[src/rtl/run_ctrl_pkg.sv]
`default_nettype none
// ============================================================================
// Module      : run_ctrl_pkg
// Description : Shared state encoding, host command codes and default HALT
//               word for the pipeline run controller.
// Revision    : 1.0 - initial release
// ============================================================================
package run_ctrl_pkg;

    localparam logic [2:0] ST_IDLE  = 3'd0;
    localparam logic [2:0] ST_PRIME = 3'd1;
    localparam logic [2:0] ST_RUN   = 3'd2;
    localparam logic [2:0] ST_STEP  = 3'd3;
    localparam logic [2:0] ST_DRAIN = 3'd4;

    localparam logic [1:0] CMD_LOAD = 2'b00;
    localparam logic [1:0] CMD_RUN  = 2'b01;
    localparam logic [1:0] CMD_STEP = 2'b10;
    localparam logic [1:0] CMD_HALT = 2'b11;

    localparam logic [31:0] HALT_WORD_DEFAULT = 32'hFFFF_FFFF;

    // States in which the datapath clock enable is asserted
    function automatic logic state_enables_dp(input logic [2:0] st);
        return (st == ST_RUN) || (st == ST_STEP) || (st == ST_DRAIN);
    endfunction

endpackage
`default_nettype wire

[src/rtl/run_ctrl_watchdog.sv]
`default_nettype none
// ============================================================================
// Module      : run_ctrl_watchdog
// Description : Counts consecutive RUN cycles and flags the cycle on which
//               the LIMIT-th one occurs.
// Revision    : 1.0 - initial release
// ============================================================================
module run_ctrl_watchdog #(
    parameter int unsigned LIMIT = 1024
) (
    input  logic clk,
    input  logic rst,
    input  logic i_run,
    output logic o_expire
);

    localparam int unsigned CNT_W = $clog2(LIMIT + 1);
    localparam logic [CNT_W-1:0] c_LAST = CNT_W'(LIMIT - 1);
    localparam logic [CNT_W-1:0] c_ONE  = CNT_W'(1);

    logic [CNT_W-1:0] r_cnt;

    always_ff @(posedge clk) begin
        if (rst || !i_run) begin
            r_cnt <= '0;
        end else begin
            r_cnt <= r_cnt + c_ONE;
        end
    end

    assign o_expire = i_run && (r_cnt == c_LAST);

endmodule
`default_nettype wire

[src/rtl/pipeline_run_controller.sv]
`default_nettype none
// ============================================================================
// Module      : pipeline_run_controller
// Description : Loads instruction memory from the host port, then runs or
//               single-steps the 5-stage datapath and drains it on HALT.
//               Optional watchdog abort: define RUN_CTRL_WATCHDOG_EN.
// Revision    : 1.0 - initial release
// ============================================================================
module pipeline_run_controller
    import run_ctrl_pkg::*;
#(
    parameter int unsigned IMEM_ADDR_W  = 8,
    parameter int unsigned DRAIN_CYCLES = 4,
    parameter logic [31:0] HALT_WORD    = HALT_WORD_DEFAULT,
    parameter int unsigned WDT_LIMIT    = 1024
) (
    input  logic                   clock,
    input  logic                   resetGral,
    input  logic                   cmd_valid,
    output logic                   cmd_ready,
    input  logic [1:0]             cmd_op,
    input  logic [31:0]            cmd_data,
    output logic                   imem_we,
    output logic [IMEM_ADDR_W-1:0] imem_addr,
    output logic [31:0]            imem_wdata,
    output logic                   dp_reset,
    output logic                   dp_enable,
    output logic                   dp_flush_if,
    input  logic [IMEM_ADDR_W-1:0] fetch_pc,
    input  logic [31:0]            fetch_instr,
    output logic                   busy,
    output logic                   done,
    output logic                   wdt_err
);

    localparam int unsigned DRN_W = $clog2(DRAIN_CYCLES + 1);
    localparam logic [DRN_W-1:0]       c_DRAIN_LAST = DRN_W'(DRAIN_CYCLES - 1);
    localparam logic [DRN_W-1:0]       c_DRN_ONE    = DRN_W'(1);
    localparam logic [IMEM_ADDR_W-1:0] c_PTR_ONE    = IMEM_ADDR_W'(1);

    logic [2:0]             r_state;
    logic [2:0]             w_state_nxt;
    logic [IMEM_ADDR_W-1:0] r_ptr;
    logic                   r_primed;
    logic                   r_prime_to_step;
    logic [DRN_W-1:0]       r_drain_cnt;
    logic                   r_imem_we;
    logic [IMEM_ADDR_W-1:0] r_imem_addr;
    logic [31:0]            r_imem_wdata;
    logic                   r_dp_reset;
    logic                   r_dp_enable;
    logic                   r_dp_flush_if;
    logic                   r_busy;
    logic                   r_done;
    logic                   w_accept;
    logic                   w_halt_fetch;
    logic                   w_wdt_expire;
    logic                   w_unused_ok;

    // The PC is owned by the datapath; it is observed only through fetch_instr
    assign w_unused_ok  = &{1'b0, fetch_pc};

    assign cmd_ready    = (r_state == ST_IDLE) || (r_state == ST_RUN);
    assign w_accept     = cmd_valid && cmd_ready;
    assign w_halt_fetch = (fetch_instr == HALT_WORD);

`ifdef RUN_CTRL_WATCHDOG_EN
    logic r_wdt_err;

    run_ctrl_watchdog #(
        .LIMIT (WDT_LIMIT)
    ) u_watchdog (
        .clk      (clock),
        .rst      (resetGral),
        .i_run    (r_state == ST_RUN),
        .o_expire (w_wdt_expire)
    );

    always_ff @(posedge clock) begin
        if (resetGral) begin
            r_wdt_err <= 1'b0;
        end else if (w_wdt_expire) begin
            r_wdt_err <= 1'b1;
        end
    end

    assign wdt_err = r_wdt_err;
`else
    assign w_wdt_expire = 1'b0;
    assign wdt_err      = 1'b0;
`endif

    always_comb begin
        w_state_nxt = r_state;
        case (r_state)
            ST_IDLE: begin
                if (w_accept && (cmd_op == CMD_RUN)) begin
                    w_state_nxt = r_primed ? ST_RUN : ST_PRIME;
                end else if (w_accept && (cmd_op == CMD_STEP)) begin
                    w_state_nxt = r_primed ? ST_STEP : ST_PRIME;
                end
            end
            ST_PRIME: w_state_nxt = r_prime_to_step ? ST_STEP : ST_RUN;
            ST_RUN: begin
                // Watchdog abort wins over a simultaneous halt: no drain, no done
                if (w_wdt_expire) begin
                    w_state_nxt = ST_IDLE;
                end else if (w_halt_fetch || (w_accept && (cmd_op == CMD_HALT))) begin
                    w_state_nxt = ST_DRAIN;
                end
            end
            ST_STEP:  w_state_nxt = w_halt_fetch ? ST_DRAIN : ST_IDLE;
            ST_DRAIN: w_state_nxt = (r_drain_cnt == c_DRAIN_LAST) ? ST_IDLE : ST_DRAIN;
            default:  w_state_nxt = ST_IDLE;
        endcase
    end

    always_ff @(posedge clock) begin
        if (resetGral) begin
            r_state         <= ST_IDLE;
            r_ptr           <= '0;
            r_primed        <= 1'b0;
            r_prime_to_step <= 1'b0;
            r_drain_cnt     <= '0;
            r_imem_we       <= 1'b0;
            r_imem_addr     <= '0;
            r_imem_wdata    <= '0;
            r_dp_reset      <= 1'b0;
            r_dp_enable     <= 1'b0;
            r_dp_flush_if   <= 1'b0;
            r_busy          <= 1'b0;
            r_done          <= 1'b0;
        end else begin
            r_state   <= w_state_nxt;
            r_imem_we <= 1'b0;
            if ((r_state == ST_IDLE) && w_accept && (cmd_op == CMD_LOAD)) begin
                r_imem_we    <= 1'b1;
                r_imem_addr  <= r_ptr;
                r_imem_wdata <= cmd_data;
                r_ptr        <= r_ptr + c_PTR_ONE;
                r_primed     <= 1'b0;
            end
            if ((r_state == ST_IDLE) && w_accept) begin
                r_prime_to_step <= (cmd_op == CMD_STEP);
            end
            if (r_state == ST_PRIME) begin
                r_primed <= 1'b1;
                r_ptr    <= '0;
            end
            r_drain_cnt <= (r_state == ST_DRAIN) ? (r_drain_cnt + c_DRN_ONE) : '0;

            // Outputs follow the state being entered, giving one-cycle latency
            r_dp_reset    <= (w_state_nxt == ST_PRIME);
            r_dp_enable   <= state_enables_dp(w_state_nxt);
            r_dp_flush_if <= (w_state_nxt == ST_DRAIN);
            r_busy        <= (w_state_nxt != ST_IDLE);
            r_done        <= (w_state_nxt == ST_IDLE) &&
                             ((r_state == ST_STEP) || (r_state == ST_DRAIN));
        end
    end

    assign imem_we     = r_imem_we;
    assign imem_addr   = r_imem_addr;
    assign imem_wdata  = r_imem_wdata;
    assign dp_reset    = r_dp_reset;
    assign dp_enable   = r_dp_enable;
    assign dp_flush_if = r_dp_flush_if;
    assign busy        = r_busy;
    assign done        = r_done;

endmodule
`default_nettype wire

[config.mk]
export PLATFORM = asap7
export DESIGN_NAME = pipeline_run_controller
export DESIGN_NICKNAME = d
export VERILOG_FILES = /design/src/rtl/run_ctrl_pkg.sv /design/src/rtl/run_ctrl_watchdog.sv /design/src/rtl/pipeline_run_controller.sv
export SDC_FILE = /design/constraint.sdc
export NUM_CORES = 1
export LEC_CHECK = 0
export BUFFER_PORTS_ARGS = -buffer_cell BUFx3_ASAP7_75t_R
export CAP_MARGIN = 40
export CORE_ASPECT_RATIO = 2
export CORE_MARGIN = 3
export CORE_UTILIZATION = 45
export CORNER = BC
export CTS_CLUSTER_DIAMETER = 30
export DETAILED_ROUTE_END_ITERATION = 12
export PLACE_DENSITY_LB_ADDON = 0.12
export SLEW_MARGIN = 20
export SYNTH_ARGS = -nofsm -noshare
export SYNTH_HDL_FRONTEND = slang
export SYNTH_SLANG_ARGS = --single-unit
[constraint.sdc]
# times in ps, capacitances in fF
create_clock -name clock -period 190 [get_ports clock]
set_input_delay 28.5 -clock clock [delete_from_list [all_inputs] [get_ports clock]]
set_output_delay 28.5 -clock clock [all_outputs]
set_load 3 [all_outputs]
# Yosys cells after proc, flatten, opt, wreduce, memory -nomap -nowiden
# Index checks and enable logic that the tools add are counted.
[classes]
n_addsub = 2
multipliers = 0
div_mod_pow = 0
n_lt_le_gt_ge = 0
n_eq_ne = 13
shifts = 0
mux = 12
n_bitwise = 1
n_reduce_logical = 19
[op_table]
columns = ["operator", "n"]
rows = [
  ["$eq 32x32->1 const B", 1],
  ["$eq 3x2->1 const B", 5],
  ["$mux 3", 5],
  ["$pmux 3 s5", 1],
  ["$add 8x1->8 const B", 1],
  ["$logic_and 1x1->1", 7],
  ["$eq 3x1->1 const B", 2],
  ["$eq 3x3->1 const B", 2],
  ["$logic_not 3->1", 2],
  ["$logic_or 1x1->1", 5],
  ["$eq 2x2->1 const B", 2],
  ["$mux 1", 4],
  ["$mux 2", 2],
  ["$reduce_or 2->1", 2],
  ["$add 3x1->3 const B", 1],
  ["$reduce_bool 3->1", 1],
  ["$eq 2x1->1 const B", 1],
  ["$logic_not 2->1", 1],
  ["$reduce_bool 2->1", 1],
  ["$not 1->1", 1],
]
[word_totals]
register_bits = 62
latch_bits = 0
ram_bits = 0
rom_bits = 0
in_bits = 77
out_inout_bits = 48
mem_count = 0

# Depth between registers and ports, before layout
# Gate-level depths: netlist of the first run.
[depth]
ltp_word = 10
mapped_depth = 6

# Worst setup path after synthesis of the first run
# Ideal clock, no wire load.
[synth_timing]
path_kind = "reg-to-reg"
startpoint = "register r_state[2]"
endpoint = "register r_ptr[7]"
setup_ps = 15.0
arrival_time_ps = 175.0
t_required_ps = 175.0
slack_ps = 0.0
stages_incl_launch_ff = 7
n_path_buf = 1
path_cell_list = "DFFHQNx1 AND4x1 BUFx6f AND5x1 AND3x1 XNOR2x2 AND2x2"
[synth_between]
elab_chain_len = 5
elab_cells_between_ends = 8
[synth_lines]
columns = ["element", "line_no", "text"]
rows = [
  ["from (decl)", "pipeline_run_controller.sv:41", "logic [2:0] r_state;"],
  ["from (signal assigned)", "pipeline_run_controller.sv:134", "r_state <= w_state_nxt;"],
  ["$eq 3x2->1 / $logic_not 3->1 (equally long branches)", "pipeline_run_controller.sv:63, pipeline_run_controller.sv:136", ""],
  ["$logic_or 1x1->1", "pipeline_run_controller.sv:63", "assign cmd_ready = (r_state == ST_IDLE) || (r_state == ST_RUN);"],
  ["$logic_and 1x1->1", "pipeline_run_controller.sv:64", "assign w_accept = cmd_valid && cmd_ready;"],
  ["$logic_and 1x1->1 (2 in a row)", "pipeline_run_controller.sv:136", "if ((r_state == ST_IDLE) && w_accept && (cmd_op == CMD_LOAD)) begin"],
  ["to (signal assigned)", "pipeline_run_controller.sv:140", "r_ptr <= r_ptr + c_PTR_ONE;"],
  ["to (decl)", "pipeline_run_controller.sv:43", "logic [IMEM_ADDR_W-1:0] r_ptr;"],
]
# Parallel ways exist; a longest one is shown, timed or not.
# A chain may end at the register's enable or synchronous reset.

# Worst setup path in the final report of the first run
[layout_timing]
startpoint = "register r_state[2]"
endpoint = "register r_ptr[0]"
# The elaborated chain is that of the path after synthesis.

==> flow_summary_export.csv, run 1 <==
group,metric,value,unit
place,hpwlAfterDp,912,um
final_layout,fin_cells,554,
final_layout,nNetsFinal,534,
synthesis,synthCells,304,
global_routing,grt_pass1_wl,1.62,mm
clock_tree,ctsHoldBuffers,8,
drt,ant_nets,0,
min_path,min_path_type,"in -> reg",
critical_path,max_stage_delay,40,ps
drt,drt_iter0_markers,107,
synthesis,synth_nets,381,
synthesis,yosys.area.top_type_share,46.0,%
final_layout,layout-area-overhead-vs-synth,42.6,%
critical_path,ff2ff_setup_slack,10,ps
clock_tree,cts_root_buffer,"BUFx4",
critical_path,worstReg2RegEnd,"r_ptr[0]",
die,die_w,12.6,um
critical_path,start_kind,"flip-flop",
synthesis,synth-main-ff-cell,"DFFHQNx1",
critical_path,crit_type,"reg -> reg",
critical_path,worst_ep_required_time,228,ps
critical_path,cp_common_cell,"AND2x2",
drt,viasPerCell,5.79,
drt,vias,3207,
synthesis,async_flop_share,0,%
die,ioPinCount,125,
min_path,min-delay-start,"resetGral",
final_layout,diodes,0,
run_status,status,"complete, no violations",
global_routing,grt_max_degree,39,
clock_tree,path_clk_slew,14,ps
critical_path,setup.worst_path.end,"r_ptr[0]",
clock_tree,cts.htree.levels,3,
critical_path,r2r-start,"r_state[2]",
timing,min_period_over_period,94.6,%
clock_tree,cts_resized,0,
timing,rsz0062_at_grt,"false",
place,io_buffers,115,
critical_path,cp_data_arrival_time,217,ps
clock_tree,cts_buffer_depth,2,
synthesis,seq_area_frac_synth,46.0,%
critical_path,crit_start,"r_state[2]",
timing,setup-violations-final,0,
drt,first_pass_iters,3,
clock_tree,insertion_delay,46,ps
clock_tree,cts_tree,"done",
die,die-area,240,sq um
timing,slew_violations,0,
critical_path,slowest_stage,"DFFHQNx1",
die,core,82.2,sq um
clock_tree,cts_sinks,61,
synthesis,synth.most_common_cell,"DFFHQNx1",
critical_path,crit_path_max_fanout,12,
synthesis,syn-mean-instance-area,0.127,sq um
timing,slew_headroom,82.2,%
power_and_ir_drop,p_leak,0.0366,uW
power_and_ir_drop,p_per_area,20400,mW/mm^2
clock_tree,postCtsSetupRepairBufs,0,
synthesis,yosys.area.top_type,"DFFHQNx1",
die,start_util,47.0,%
die,core.rowCount,47,
synthesis,synth_commonest_cells,"DFFHQNx1, INVx1, OA211x2",
final_layout,design_area,55.1,sq um
place,dp.cells,507,
synthesis,synth_cell_types,25,
timing,tns,0,ps
synthesis,synth.cell_area,38.6,sq um
timing,clock_skew,2.98,ps
synthesis,ys_seq_elements,61,
place,place_area,51.2,sq um
global_routing,grt_pass1_vias,3168,
critical_path,crit_path_end_kind,"flip-flop",
synthesis,synthTopCellsByArea,"DFFHQNx1, OA211x2, AO21x1",
timing,min_period,180,ps
global_routing,grt_use_total,5.46,%
drt,wl_per_cell,2.03,um
synthesis,yosysWarnings,1,
critical_path,path_cells,"AND4x1, BUFx3, AND2x2, XNOR2x2, AND2x2",
place,place.gp.congestion,0.524,
critical_path,r2r_cells,5,
die,chipHeight,19.1,um
clock_tree,cts_inserted_buffers,9,
power_and_ir_drop,finalPower,1120,uW
drt,routed_wirelength,1.12,mm
timing,fmax,5570,MHz
power_and_ir_drop,peakVddDrop,3750,uV
timing,worst_pin_slew,57.1,ps
drt,drc,0,
job,cap_violations,0,
timing,hold_viol,0,
global_routing,grt_overflow,0,
final_layout,drive_gt1_share,53.7,%
==> worst max-delay path: cells and delay by family, from the launching register on <==
kind / cells / cell delay [ps]
buffers and inverters: 1 / 26
AND/OR/NAND/NOR: 3 / 78
flip-flops: 1 / 40
XOR/XNOR: 1 / 25
==> how the worst min path moves through the flow <==
stage	to	cells past startpoint
after CTS	imem_wdata[15]	2
final	busy	3
after global routing	busy	3
after floorplan	imem_wdata[0]	1
after detailed placement	busy	2
after global placement	dp_enable	2
==> area by class of cell <==
type                    instances  area (sq um)
clock buffers                  13          1.41
clock inverters                 1        0.0729
fillers                       459          27.1
inverters                      57          2.49
multi-input cells             165          16.8
flip-flops and latches         61          17.8
well taps                      94          2.74
tie cells                       1        0.0437
repair buffers                162          13.7
==> metrics by stage <==
step	setup WS, ps	hold WS (ps)	util, %
after floorplan	0.0216	39.6	-
after global placement	4.27	42.7	62.3
after detailed placement	4.63	42.5	62.3
after CTS	11.6	0.0679	64.8
after global routing	5.00	3.81	67.0
final	10.3	5.57	67.0
==> registers in the layout, indices dropped and copies added, names as in the netlist <==
register         cells
dp_reset             1
r_state              3
r_ptr                8
dp_enable            1
r_primed             1
imem_addr            8
busy                 1
r_drain_cnt          3
imem_we              1
imem_wdata          32
done                 1
r_prime_to_step      1
==> power by group <==
part | total (uW) | switching (uW) | internal (uW)
clock | 343 | 167 | 176
combinational | 250 | 112 | 138
sequential | 529 | 8.22 | 521
total | 1120 | 287 | 836
==> cell usage in the layout (no fill, tap or decap) <==
cell type	instances
AND2x2	15
OA211x2	42
NAND2x2	1
DFFHQNx1	61
AOI21x1	3
INVx1	57
AO21x1	38
AND4x1	11
AND3x1	11
BUFx12	1
OAI21x1	2
XNOR2x1	1
BUFx3	128
OR2x2	2
BUFx4	9
OR3x1	3
BUFx6f	1
OR4x1	2
XOR2x2	2
TIELOx1	1
BUFx2	35
INVx3	1
BUFx4f	1
OR5x1	2
NOR2x1	8
OA22x2	1
XNOR2x2	3
OA21x2	5
AND5x1	3
NAND2x1	10
==> logic make-up after synthesis <==
kind of cell | after synthesis | share of synthesized area [%]
and+or+nand+nor | 68 | 16.4
DFF | 61 | 46.0
xor gates and xnor gates | 6 | 2.53
other | 1 | 0.113
AOI/OAI and AO/OA | 91 | 24.5
buffers and inverters | 77 | 10.4
==> per-layer routing <==
metal | wire length (um) | vias to the layer above | global-route usage, %
M1 | - | 1328 | -
M2 | 328 | 1617 | 8.24
M3 | 495 | 180 | 10.1
M4 | 152 | 82 | 4.19
M5 | 147 | 0 | 4.66
M6 | 0 | 0 | 0
M7 | 0 | - | 0
No activity file was read; power rests on OpenSTA's default activity.
==> run 2: changes to the inputs <==
- HOLD_SLACK_MARGIN: default -> 15.0
==> flow_summary_export.csv, run 2 (synthesized netlist as in run 1, its figures left out) <==
group,metric,value,unit
global_routing,grt_max_degree,39,
timing,min_period_over_period,94.1,%
final_layout,design_area,57.6,sq um
final_layout,fill_cells,460,
final_layout,diodes,0,
power_and_ir_drop,p_per_area,19800,mW/mm^2
power_and_ir_drop,share_clk_of_total_power,30.2,%
clock_tree,path_clk_slew,14,ps
timing,tns,0,ps
timing,fmax,5590,MHz
power_and_ir_drop,switching_power,293,uW
drt,ant_nets,0,
drt,drc,0,
clock_tree,cts_inserted_buffers,9,
place,io_buffers,115,
power_and_ir_drop,pwr-share-comb,23.4,%
die,die_w,12.6,um
power_and_ir_drop,p_leak,0.0381,uW
timing,slew_headroom,81.7,%
final_layout,final_cell_mix,"BUFx3, BUFx2, DFFHQNx1",
critical_path,crit_path_end_kind,"flip-flop",
final_layout,layout_commonest_cell,"BUFx3",
die,core,82.2,sq um
critical_path,cp_data_arrival_time,216,ps
timing,worst_pin_slew,58.4,ps
clock_tree,postCtsSetupRepairBufs,0,
timing,slew_violations,0,
place,pre_cts_slack,4.63,ps
place,place.gp.congestion,0.524,
clock_tree,cts_resized,0,
final_layout,layout-area-overhead-vs-synth,49.0,%
die,core.rowCount,47,
power_and_ir_drop,seqPwrFrac,46.4,%
final_layout,drive_gt1_share,56.9,%
critical_path,crit_path_max_fanout,12,
place,place_area,51.2,sq um
critical_path,start_kind,"flip-flop",
final_layout,largest_reg_flops,32,
timing,layout_setup_ws,11.2,ps
critical_path,crit_type,"reg -> reg",
final_layout,nNetsFinal,568,
min_path,min_path_type,"in -> reg",
drt,viasPerCell,5.82,
drt,drt_iter0_markers,131,
critical_path,path_cells,"AND4x1, BUFx3, AND2x2, XNOR2x2, AND2x2",
timing,hold_viol,0,
timing,setup-violations-final,0,
die,start_util,47.0,%
power_and_ir_drop,power.internal,847,uW
power_and_ir_drop,switching_share,25.7,%
clock_tree,ctsHoldBuffers,67,
drt,vias,3422,
timing,min_period,179,ps
critical_path,slowest_stage,"DFFHQNx1",
clock_tree,cts_tree,"done",
clock_tree,cts.htree.levels,3,
die,die-area,240,sq um
global_routing,grt_pass1_vias,3505,
die,ioPinCount,125,
drt,first_pass_iters,4,
power_and_ir_drop,peakVddDrop,3780,uV
clock_tree,cts_root_buffer,"BUFx4",
timing,rsz0062_at_grt,"false",
critical_path,cp_common_cell,"AND2x2",
drt,routed_wirelength,1.18,mm
global_routing,grt_pass1_wl,1.75,mm
critical_path,worst_ep_required_time,228,ps
timing,clock_skew,2.23,ps
clock_tree,insertion_delay,45,ps
global_routing,grt_use_total,5.85,%
clock_tree,cts_sinks,61,
place,hpwlAfterDp,912,um
clock_tree,cts_buffer_depth,2,
job,cap_violations,0,
die,chipHeight,19.1,um
run_status,status,"complete, no violations",
critical_path,max_stage_delay,40,ps
drt,wl_per_cell,2.01,um
global_routing,grt_overflow,0,
[run 2: cell count changes in the layout (fill, tap and decap cells not counted), sizes merged]
cell	before	now
BUF	175	209
[run 2: area by class of cell]
class	instances	area [sq um]	area share, %
multi-input cells	165	16.8	29.2
tie cells	1	0.0437	0.0760
flip-flops and latches	61	17.8	30.9
inverters	57	2.49	4.33
clock inverters	1	0.0729	0.127
well taps	94	2.74	4.76
repair buffers	196	16.2	28.2
clock buffers	13	1.41	2.46
[run 2: worst paths after layout]
path / startpoint / to / slack, ps / depth (start not counted)
min: resetGral / busy / 22 / 4
max reg2reg: r_state[1] / r_ptr[0] / 11 / 5
min reg2reg: r_drain_cnt[0] / r_drain_cnt[0] / 48 / 1
max: r_state[1] / r_ptr[0] / 11 / 5
[run 2: per-stage QoR]
step	hold slack, ps	std cells	total power, uW	util (%)
final	22.0	588	1140	70.0
after global routing	20.3	588	1170	70.0
after detailed placement	42.5	507	782	62.3
after global placement	42.7	507	779	62.3
after CTS	20.8	588	1150	70.0
after floorplan	39.6	304	690	-
[run 2: power by group through the flow]
stage | Sequential, uW | Clock [uW] | Combinational [uW]
after floorplan | 546 | 0 | 143
after global placement | 545 | 0 | 234
after detailed placement | 546 | 0 | 236
after CTS | 529 | 349 | 268
after global routing | 530 | 362 | 278
final | 529 | 344 | 267
[run 2: critical path, delay by kind of cell, from the launching register on]
family / cells / cell delay (ps)
XOR/XNOR: 1 / 25
AND/OR/NAND/NOR: 3 / 77
buffers and inverters: 1 / 26
flip-flops: 1 / 40
[run 2: layer usage]
metal  global-route usage (%)  vias up  wire length, um
M7                          0        -                0
M5                       4.40        2              139
M3                       11.7      214              545
M2                       8.55     1723              335
M1                          -     1396                -
M4                       4.28       87              161
M6                          0        0                0
==> run 3: changes to the inputs <==
- RECOVER_POWER: default -> 100
==> flow_summary_export.csv, run 3 (synthesized netlist as in run 1, its figures left out) <==
group,metric,value,unit
critical_path,ff2ff_setup_slack,11,ps
drt,drc,0,
final_layout,fill_cells,491,
timing,min_period,179,ps
final_layout,drive_gt1_share,56.7,%
global_routing,grt_pass1_vias,3505,
critical_path,crit_path_end_kind,"flip-flop",
global_routing,grt_pass1_wl,1.75,mm
critical_path,crit_path_max_fanout,6,
min_path,min_path_type,"in -> reg",
clock_tree,cts_root_buffer,"BUFx4",
clock_tree,ctsHoldBuffers,67,
global_routing,grt_use_total,5.85,%
timing,slew_violations,0,
place,hpwlAfterDp,912,um
timing,fmax,5600,MHz
critical_path,r2r-start,"r_state[1]",
power_and_ir_drop,p_leak,0.0365,uW
timing,worst_pin_slew,71.8,ps
timing,tns,0,ps
critical_path,critPathTopFamily,"simple AND/OR/NAND/NOR gates",
place,place.gp.congestion,0.524,
drt,wl_per_cell,2.00,um
die,die_w,12.6,um
die,core,82.2,sq um
min_path,min-delay-start,"resetGral",
drt,wl_m4,159,um
drt,ant_nets,0,
critical_path,worstReg2RegEnd,"r_ptr[6]",
clock_tree,cts_sinks,61,
drt,drt_iter0_markers,88,
job,cap_violations,0,
final_layout,multi_input_comb_area,16.7,sq um
critical_path,cp_data_arrival_time,222,ps
clock_tree,cts_tree,"done",
critical_path,max_stage_delay,47,ps
clock_tree,cts.htree.levels,3,
drt,first_pass_iters,4,
critical_path,worst_ep_required_time,233,ps
die,start_util,47.0,%
run_status,status,"complete, no violations",
place,io_buffers,115,
drt,wl_m3,531,um
drt,routed_wirelength,1.18,mm
final_layout,layout_commonest_cell,"BUFx2",
clock_tree,cts_buffer_depth,2,
critical_path,path_cells,"AND4x1, NAND2x1, OR5x1, OA21x2, OA21x2",
die,ioPinCount,125,
critical_path,crit_type,"reg -> reg",
critical_path,slowest_stage,"OR5x1",
clock_tree,insertion_delay,45,ps
final_layout,nNetsFinal,568,
final_layout,largest_reg_flops,32,
timing,setup-violations-final,0,
timing,min_period_over_period,94.1,%
power_and_ir_drop,peakVddDrop,3740,uV
timing,clock_skew,2.82,ps
timing,layout_setup_ws,11.3,ps
clock_tree,cts_inserted_buffers,9,
final_layout,diodes,0,
global_routing,grt_overflow,0,
critical_path,r2r_cells,5,
die,chipHeight,19.1,um
timing,rsz0062_at_grt,"false",
timing,hold_viol,0,
clock_tree,cts_resized,0,
die,die-area,240,sq um
critical_path,cp_common_cell,"OA21x2",
critical_path,start_kind,"flip-flop",
critical_path,path_buf_inv,0,
global_routing,grt_max_degree,39,
min_path,holdPathStages,4,
clock_tree,path_clk_slew,14,ps
power_and_ir_drop,p_per_area,19900,mW/mm^2
drt,wirelength_m2,336,um
place,pre_cts_slack,4.63,ps
clock_tree,postCtsSetupRepairBufs,0,
final_layout,fin_util,69.0,%
timing,slew_headroom,77.6,%
final_layout,final_cell_mix,"BUFx2, BUFx3, DFFHQNx1",
min_path,holdPathEnd,"busy",
drt,vias,3388,
drt,viasPerCell,5.76,
final_layout,seqCellArea,17.8,sq um
final_layout,layout-area-overhead-vs-synth,46.9,%
die,core.rowCount,47,
run 3: how the worst max path moves through the flow:
stage	start	end	slack (ps)	depth (start not counted)
after floorplan	r_state[2]	r_ptr[7]	0.02	6
after global placement	cmd_valid	r_ptr[0]	4	6
after detailed placement	cmd_valid	r_ptr[0]	5	6
after CTS	r_state[1]	r_ptr[0]	12	5
after global routing	r_state[0]	r_ptr[0]	5	5
final	r_state[1]	r_ptr[6]	11	5
run 3: layout make-up:
class / instances / share of cell area (%)
Timing Repair Buffer: 196 / 27.3
Inverter: 57 / 4.39
Multi-Input combinational cell: 165 / 29.5
Tap cell: 94 / 4.83
Clock inverter: 1 / 0.128
Clock buffer: 13 / 2.49
Sequential cell: 61 / 31.3
Tie cell: 1 / 0.0771
run 3: metrics by stage:
| step | area [sq um] | total power (uW) | hold slack, ps | cells |
|---|---|---|---|---|
| after detailed placement | 51.2 | 782 | 42.5 | 507 |
| after CTS | 57.6 | 1150 | 20.8 | 588 |
| after floorplan | 38.6 | 690 | 39.6 | 304 |
| after global routing | 56.8 | 1160 | 20.3 | 588 |
| after global placement | 51.2 | 779 | 42.7 | 507 |
| final | 56.8 | 1130 | 22.0 | 588 |
run 3: layer usage:
layer	track usage [%]	up-vias	share of wire (%)
M1	-	1396	-
M2	8.55	1704	29
M3	11.7	198	45
M4	4.28	88	14
M5	4.40	2	13
M6	0	0	0
M7	0	-	0
run 3: worst min-delay path: cells and delay by family:
kind	cells	cell delay, ps
buf+inv	3	42
compound gates	1	7
run 3: where the power goes:
part	switching [uW]	leakage (uW)	total [uW]	internal (uW)
logic	115	0.0253	255	141
registers	8.35	0.00999	529	521
clock network	168	0.00114	344	176
